===== src/rtl/bcd_operand_entry.sv =====
// Keypad front end: collects two BCD operands and an operator, pulses calc_valid on '='.
// Optional feature: define BACKSPACE_EN to build backspace handling with count restore.
module bcd_operand_entry #(
    parameter int         DIGITS  = 3,
    parameter logic [3:0] KEY_ADD = 4'hA,
    parameter logic [3:0] KEY_SUB = 4'hB,
    parameter logic [3:0] KEY_EQ  = 4'hC,
    parameter logic [3:0] KEY_CLR = 4'hD,
    parameter logic [3:0] KEY_BS  = 4'hE
) (
    input  logic                clk,
    input  logic                rst_n,
    input  logic                key_valid,
    input  logic [3:0]          key_code,
    output logic [3:0]          op_sign,
    output logic [4*DIGITS-1:0] num,
    output logic [4*DIGITS-1:0] sub,
    output logic                calc_valid,
    output logic [15:0]         entry_disp,
    output logic [1:0]          state_o
);
    localparam int OW = 4 * DIGITS;
    localparam int CW = $clog2(DIGITS + 1);
    localparam logic [3:0] SIGN_ADD = 4'd10;
    localparam logic [3:0] SIGN_SUB = 4'd0;
    localparam logic [CW-1:0] CNT_MAX = CW'(DIGITS);

    typedef enum logic [1:0] {
        ENTER_A = 2'd0,
        ENTER_B = 2'd1,
        DONE    = 2'd2,
        ILLEGAL = 2'd3
    } state_t;

    state_t        state, state_nx;
    logic [OW-1:0] num_nx, sub_nx;
    logic [3:0]    op_sign_nx;
    logic          calc_nx;
    logic [15:0]   disp_nx;
    logic [CW-1:0] cnt, cnt_nx;
    logic          is_digit, is_op;

`ifdef BACKSPACE_EN
    // Digit count of num, saved when the operator moves entry to sub.
    logic [CW-1:0] a_cnt, a_cnt_nx;
`endif

    assign is_digit = (key_code <= 4'd9);
    assign is_op    = (key_code == KEY_ADD) || (key_code == KEY_SUB);

    always_comb begin
        state_nx   = state;
        num_nx     = num;
        sub_nx     = sub;
        op_sign_nx = op_sign;
        cnt_nx     = cnt;
        calc_nx    = 1'b0;
`ifdef BACKSPACE_EN
        a_cnt_nx   = a_cnt;
`endif
        if (state == ILLEGAL || (key_valid && key_code == KEY_CLR)) begin
            state_nx   = ENTER_A;
            num_nx     = '0;
            sub_nx     = '0;
            op_sign_nx = SIGN_ADD;
            cnt_nx     = '0;
`ifdef BACKSPACE_EN
            a_cnt_nx   = '0;
`endif
        end else if (key_valid) begin
            case (state)
                ENTER_A: begin
                    if (is_digit) begin
                        if (cnt < CNT_MAX) begin
                            num_nx = {num[OW-5:0], key_code};
                            cnt_nx = cnt + 1'b1;
                        end
                    end else if (is_op) begin
                        op_sign_nx = (key_code == KEY_ADD) ? SIGN_ADD : SIGN_SUB;
                        sub_nx     = '0;
                        cnt_nx     = '0;
                        state_nx   = ENTER_B;
`ifdef BACKSPACE_EN
                        a_cnt_nx   = cnt;
`endif
                    end
`ifdef BACKSPACE_EN
                    else if (key_code == KEY_BS && cnt != '0) begin
                        num_nx = {4'd0, num[OW-1:4]};
                        cnt_nx = cnt - 1'b1;
                    end
`endif
                end
                ENTER_B: begin
                    if (is_digit) begin
                        if (cnt < CNT_MAX) begin
                            sub_nx = {sub[OW-5:0], key_code};
                            cnt_nx = cnt + 1'b1;
                        end
                    end else if (is_op) begin
                        op_sign_nx = (key_code == KEY_ADD) ? SIGN_ADD : SIGN_SUB;
                    end else if (key_code == KEY_EQ) begin
                        calc_nx  = 1'b1;
                        state_nx = DONE;
                    end
`ifdef BACKSPACE_EN
                    else if (key_code == KEY_BS) begin
                        if (cnt != '0) begin
                            sub_nx = {4'd0, sub[OW-1:4]};
                            cnt_nx = cnt - 1'b1;
                        end else begin
                            state_nx = ENTER_A;
                            cnt_nx   = a_cnt;
                        end
                    end
`endif
                end
                DONE: begin
                    // A digit after a result starts a fresh calculation.
                    if (is_digit) begin
                        num_nx     = {{(OW-4){1'b0}}, key_code};
                        sub_nx     = '0;
                        op_sign_nx = SIGN_ADD;
                        cnt_nx     = CW'(1);
                        state_nx   = ENTER_A;
                    end
                end
                default: ;
            endcase
        end
        disp_nx = (state_nx == ENTER_A) ? {4'd0, num_nx} : {op_sign_nx, sub_nx};
    end

    always_ff @(posedge clk or negedge rst_n) begin
        if (!rst_n) begin
            state      <= ENTER_A;
            num        <= '0;
            sub        <= '0;
            op_sign    <= SIGN_ADD;
            cnt        <= '0;
            calc_valid <= 1'b0;
            entry_disp <= '0;
        end else begin
            state      <= state_nx;
            num        <= num_nx;
            sub        <= sub_nx;
            op_sign    <= op_sign_nx;
            cnt        <= cnt_nx;
            calc_valid <= calc_nx;
            entry_disp <= disp_nx;
        end
    end

`ifdef BACKSPACE_EN
    always_ff @(posedge clk or negedge rst_n) begin
        if (!rst_n) a_cnt <= '0;
        else        a_cnt <= a_cnt_nx;
    end
`endif

    assign state_o = state;

endmodule


===== config.mk =====
export PLATFORM = ihp-sg13g2
export DESIGN_NAME = bcd_operand_entry
export DESIGN_NICKNAME = d
export VERILOG_FILES = /design/src/rtl/bcd_operand_entry.sv
export SDC_FILE = /design/constraint.sdc
export NUM_CORES = 1
export LEC_CHECK = 0
export BUFFER_PORTS_ARGS = -buffer_cell sg13g2_buf_2
export CORE_MARGIN = 20
export CORE_UTILIZATION = 39
export CTS_CLUSTER_DIAMETER = 120
export DETAILED_ROUTE_END_ITERATION = 6
export PLACE_DENSITY = 0.61
export RECOVER_POWER = 50
export SYNTH_ARGS = -nofsm -noshare
export SYNTH_HDL_FRONTEND = slang
export SYNTH_SLANG_ARGS = --single-unit

===== constraint.sdc =====
create_clock -name clk -period 1 [get_ports clk]
set_input_delay 0.05 -clock clk [delete_from_list [all_inputs] [get_ports clk]]
set_output_delay 0.05 -clock clk [all_outputs]
set_load 0.01 [all_outputs]

==> results.cfg, run 1 <==
[clock_network]
clock_path_buffers = 2
h-tree-depth = 3
cts.sinks = 49
cts_root_buf = buf_4
hold_buffers = 0
cts_tree = done
cts_buffers = 9
clk_latency_ns = 0.24
clk_pin_slew_ns = 0.06

[worst_setup_path]
cp.arrival_ns = 1.25
end_kind = register
cp.required_ns = 1.09
crit_type = reg -> reg
crit_path_start_kind = register
r2r_slack_ns = -0.16
path_cells = buf_2 > nor2b_2 > and4_2 > buf_8 > a22oi_1 > a221oi_1
path_buf_inv = 2
slowest_stage = dfrbpq_2
cp_top_family = simple AND/OR/NAND/NOR gates
worst-path-max-fanout = 7
critPathMaxStageDelay_ns = 0.23

[global_route]
grt_pass1_vias = 2532
grt_overflow = 0
grt_util_all_layers_pct = 6.91
grt_max_degree = 9
antenna_found_initial = 0
grt_pass1_wl_um = 16500

[sta]
min_period_ns = 1.16
fin_skew_ns = 0.00951
finalCritPeriodShare_pct = 116
rsz0062_at_grt = true
setup_ws_ns = -0.158
setup_viol = 43
worst_slew_pin_slew_ns = 0.241
drv_fanout = 0
hold_viol_final = 0
fmaxAchievable_mhz = 863
hold_ws_ns = 0.0516
drv_slew = 0
max_slew_margin_pct = 90.4
tns_ns = -3.52

[power]
ir_drop_mv = 21.3
p_leak_nw = 322
power_density_nw_per_um2 = 1130

[placed_design]
io_buffers = 53
dp_hpwl_um = 8010
gp_congestion = 0.486

[synth]
syn-cell-area_um2 = 4380
yosys.area.top_type = dfrbpq_1
syn_avg_cell_area_um2 = 17.2
synth.distinct_cells = 28
syn-num-nets = 262
syn_inst = 255
synthTopCellsByArea = dfrbpq_1 55%, a221oi_1 7.3%, a21oi_1 4.8%, nor2_1 3.8%, nand2_1 3.5%
seq_area_frac_synth_pct = 54.8
synth_top_area_share_pct = 54.8
ys_ff_latch = 49
ys_warn_count = 1

[die]
fp.dieH_um = 146
dieArea_um2 = 21300
well_tap_count = 0
ios = 54
die_w_um = 146
initial_core_util_pct = 40.7
rows = 27
coreArea_um2 = 10800

[route]
drc_errors = 0
dr.pass1.iters = 4
wl_per_cell_um = 26.2
dr_total_vias = 2457
viasPerCell = 5.91
drt-total-wl_um = 10900
ant_nets = 0
drt_iter0_markers = 186

[run_status]
violations = setup timing
status = complete, but fails checks

[finish]
syn_to_final_growth_pct = 45.4
final_layout_size_suffix_gt1_share_pct = 40.6
final_cell_mix = 68 x buf_2, 67 x buf_1, 47 x dfrbpq_1, 22 x a221oi_1, 22 x buf_8
layout.nets = 418
final.fill_count = 582
antenna_cells = 0
utilization_pct = 59.1
final_common_cell = buf_2

[worst_hold_path]
hold_class = in -> reg

[job]
maxCapViolCount = 0
-- worst reg2reg max path, stage delays in order, from the launching register on --
cell	delay, ns
dfrbpq_2	0.23
buf_2	0.10
nor2b_2	0.11
and4_2	0.22
buf_8	0.11
a22oi_1	0.08
a221oi_1	0.17
-- path summary, 6_finish.rpt --
path	cells after the start	to	from
setup / recovery	6	entry_disp[7]	state_o[0]
hold / removal	3	calc_valid	key_valid
max in group asynchronous	3	sub[7]	rst_n
min in group asynchronous	1	cnt[0]	rst_n
setup reg to reg	6	entry_disp[7]	state_o[0]
hold reg to reg	1	op_sign[2]	op_sign[2]
-- final cells by class --
cell class	count	area, µm²	area share [%]
flip-flops and latches	49	2400	37.7
multi-input cells	178	2010	31.5
repair buffers	162	1730	27.1
clock buffers	9	131	2.05
inverters	11	65.3	1.02
clock inverters	7	38.1	0.598
-- Yosys cell counts (all sizes together) --
| cell type | count |
|---|---|
| nand2 | 22 |
| nor2 | 25 |
| mux2 | 4 |
| a21o | 3 |
| nand2b | 5 |
| nand4 | 1 |
| a221oi | 22 |
| or2 | 2 |
| nor4 | 2 |
| a21oi | 23 |
| nor3 | 8 |
| a22oi | 9 |
| o21ai | 8 |
| nand3 | 5 |
| and3 | 6 |
| dfrbpq | 49 |
| inv | 11 |
| and4 | 1 |
| and2 | 13 |
| nor2b | 16 |
| or3 | 1 |
| nand3b | 2 |
| buf | 17 |
-- registers in the layout, summed over array words and instances, names as in the netlist --
signal      cells
num            12
op_sign         4
sub            12
calc_valid      1
entry_disp     16
state_o         2
cnt             2
-- per-stage QoR --
step	setup WS [ns]	area [µm²]	power (mW)	instances
4_1_cts	-0.132	6060	7.00	410
5_1_grt	-0.251	6370	7.59	416
3_3_place_gp	-0.128	5560	5.98	376
2_1_floorplan	-0.0152	4490	4.91	255
3_5_place_dp	-0.124	5560	6.01	376
6_report	-0.158	6370	7.21	416
-- routing by layer --
layer	wire length [µm]	global-route usage, %	part of all wire, %	vias to the layer above
Metal5	0	0	0	-
Metal4	317	0.431	2.9	0
Metal3	4620	10.8	42	64
Metal2	5960	17.2	55	1133
Metal1	-	-	-	1260
-- timing repair --
action                                  CTS  global route
gates resized for setup                  36            53
gates cloned                              0             0
setup buffers                            22             9
pin swaps                                30            29
endpoints found under the setup margin   41            46
-- kinds of logic after synthesis --
logic type / share of synthesized area, %
AND/OR/NAND/NOR: 21.9
AO/OA/AOI/OAI: 16.8
flip-flops: 54.8
buffers and inverters: 4.93
multiplexers: 1.66
-- power by group --
part,internal (mW),switching [mW]
Sequential,3.57,0.305
Combinational,1.34,1.18
Clock,0.353,0.464
Total,5.26,1.95
No activity file was read; power rests on OpenSTA's default activity.
==> run 2, diff against run 1 <==
- CORE_UTILIZATION: 39 -> 49
- PLACE_DENSITY: 0.61 -> 0.75
==> run 2 against run 1 <==
  * The run still ends with setup timing unresolved
  * Sequential power barely moved
  * Hold slack improved by 0.058 ns
  * Routed wire length rose by 9.6%
  * Critical path type unchanged
  * Critical endpoint is now entry_disp[4]
  * Largest cell class unchanged
==> results.cfg, run 2 (synthesis results as in run 1) <==
[run_status]
status = complete, but fails checks
violations = setup timing

[global_route]
grt_pass1_vias = 2592
antenna_found_initial = 0
grt_overflow = 0
grt_util_all_layers_pct = 8.50
grt_pass1_wl_um = 17000
grt_max_degree = 9

[clock_network]
clk_pin_slew_ns = 0.05
clock_path_buffers = 2
cts_tree = done
clk_latency_ns = 0.24
h-tree-depth = 3
cts_buffers = 9
cts.sinks = 49
cts_root_buf = buf_4

[power]
ir_drop_mv = 13.6
p_leak_nw = 185
power_density_nw_per_um2 = 1130

[die]
rows = 24
dieArea_um2 = 18100
ios = 54
initial_core_util_pct = 51.4
die_w_um = 135
fp.dieH_um = 135
coreArea_um2 = 8530
well_tap_count = 0

[worst_setup_path]
reg2regPathDepth = 7
crit_path_start = state_o[0]
cp.arrival_ns = 1.30
end_kind = register
r2r-end = entry_disp[4]
r2r_start = state_o[0]
crit_type = reg -> reg
crit_path_start_kind = register
r2r_slack_ns = -0.21
cp.required_ns = 1.09
worst-path-max-fanout = 8
cp-endpoint = entry_disp[4]

[sta]
hold_ws_ns = 0.110
setup_ws_ns = -0.210
fin_skew_ns = 0.00889
fmaxAchievable_mhz = 826
tns_ns = -4.38
drv_fanout = 0
setup_viol = 46
drv_slew = 0
rsz0062_at_grt = true
hold_viol_final = 0
worst_slew_pin_slew_ns = 0.260
finalCritPeriodShare_pct = 121
max_slew_margin_pct = 89.6
min_period_ns = 1.21

[finish]
final_common_cell = buf_1
final_cell_mix = 81 x buf_1, 66 x buf_2, 47 x dfrbpq_1, 22 x a221oi_1, 22 x buf_8
final.fill_count = 362
reg_top3 = entry_disp x16, num x12, sub x12
antenna_cells = 0
final_layout_size_suffix_gt1_share_pct = 37.1
instances_no_fill = 429
syn_to_final_growth_pct = 47.0
regMostFlops = entry_disp
layout.nets = 431
largest_reg_flops = 16

[job]
maxCapViolCount = 0

[placed_design]
dp.cells = 389
io_buffers = 53
gp_congestion = 0.485
dp_hpwl_um = 7910

[route]
drt-total-wl_um = 11900
ant_nets = 0
dr.pass1.iters = 4
wl_per_cell_um = 27.8
drt_iter0_markers = 240
dr_total_vias = 2724
drc_errors = 0
viasPerCell = 6.35

[worst_hold_path]
hold_path_depth = 3
hold_class = in -> reg
==> run 2: how the worst min path moves through the flow <==
stage | slack, ns | end | from
after floorplan | 0.15 | calc_valid | rst_n
after global placement | 0.27 | op_sign[0] | op_sign[0]
after detailed placement | 0.28 | entry_disp[10] | entry_disp[10]
after CTS | 0.06 | num[10] | rst_n
after global routing | 0.09 | calc_valid | key_code[0]
final | 0.11 | calc_valid | key_code[0]
==> run 2: what timing repair did <==
item                                    CTS  global route
hold buffers                              0             0
pin swaps                                40            21
resized for setup                        28            49
endpoints found under the setup margin   44            47
setup buffers                            19            12
==> run 2: cell type report <==
type	count	area (µm²)	share of cell area [%]
Sequential cell	49	2400	37.3
Multi-Input combinational cell	178	1980	30.7
Timing Repair Buffer	175	1820	28.3
Clock buffer	9	131	2.03
Inverter	11	70.8	1.10
Clock inverter	7	38.1	0.591
==> run 2: stage by stage <==
stage	area [µm²]	setup WS (ns)	power, mW	util, %
after floorplan	4490	-0.0152	4.91	-
after global placement	5620	-0.202	5.97	65.9
after detailed placement	5620	-0.227	6.02	65.9
after CTS	6060	-0.172	6.93	71.0
after global routing	6440	-0.254	7.61	75.5
final	6440	-0.210	7.28	75.5
==> run 2: power breakdown <==
group          switching [mW]  total [mW]  internal (mW)
Combinational            1.24        2.58           1.34
Clock                   0.440       0.792          0.353
Sequential              0.341        3.91           3.57
Total                    2.02        7.28           5.27
==> run 2: per-layer routing <==
layer | vias to the layer above | track usage (%) | wire [µm]
Metal5 | - | 0 | 3
Metal4 | 2 | 0 | 812
Metal2 | 1304 | 22.9 | 6270
Metal3 | 126 | 12.5 | 4850
Metal1 | 1292 | - | -
==> run 2: worst max-delay path, cell delays in order (launching register included) <==
cell,delay [ns]
dfrbpq_2,0.26
nand2b_2,0.13
o21ai_1,0.07
a21oi_2,0.15
buf_2,0.14
buf_8,0.08
a22oi_1,0.08
a221oi_1,0.17
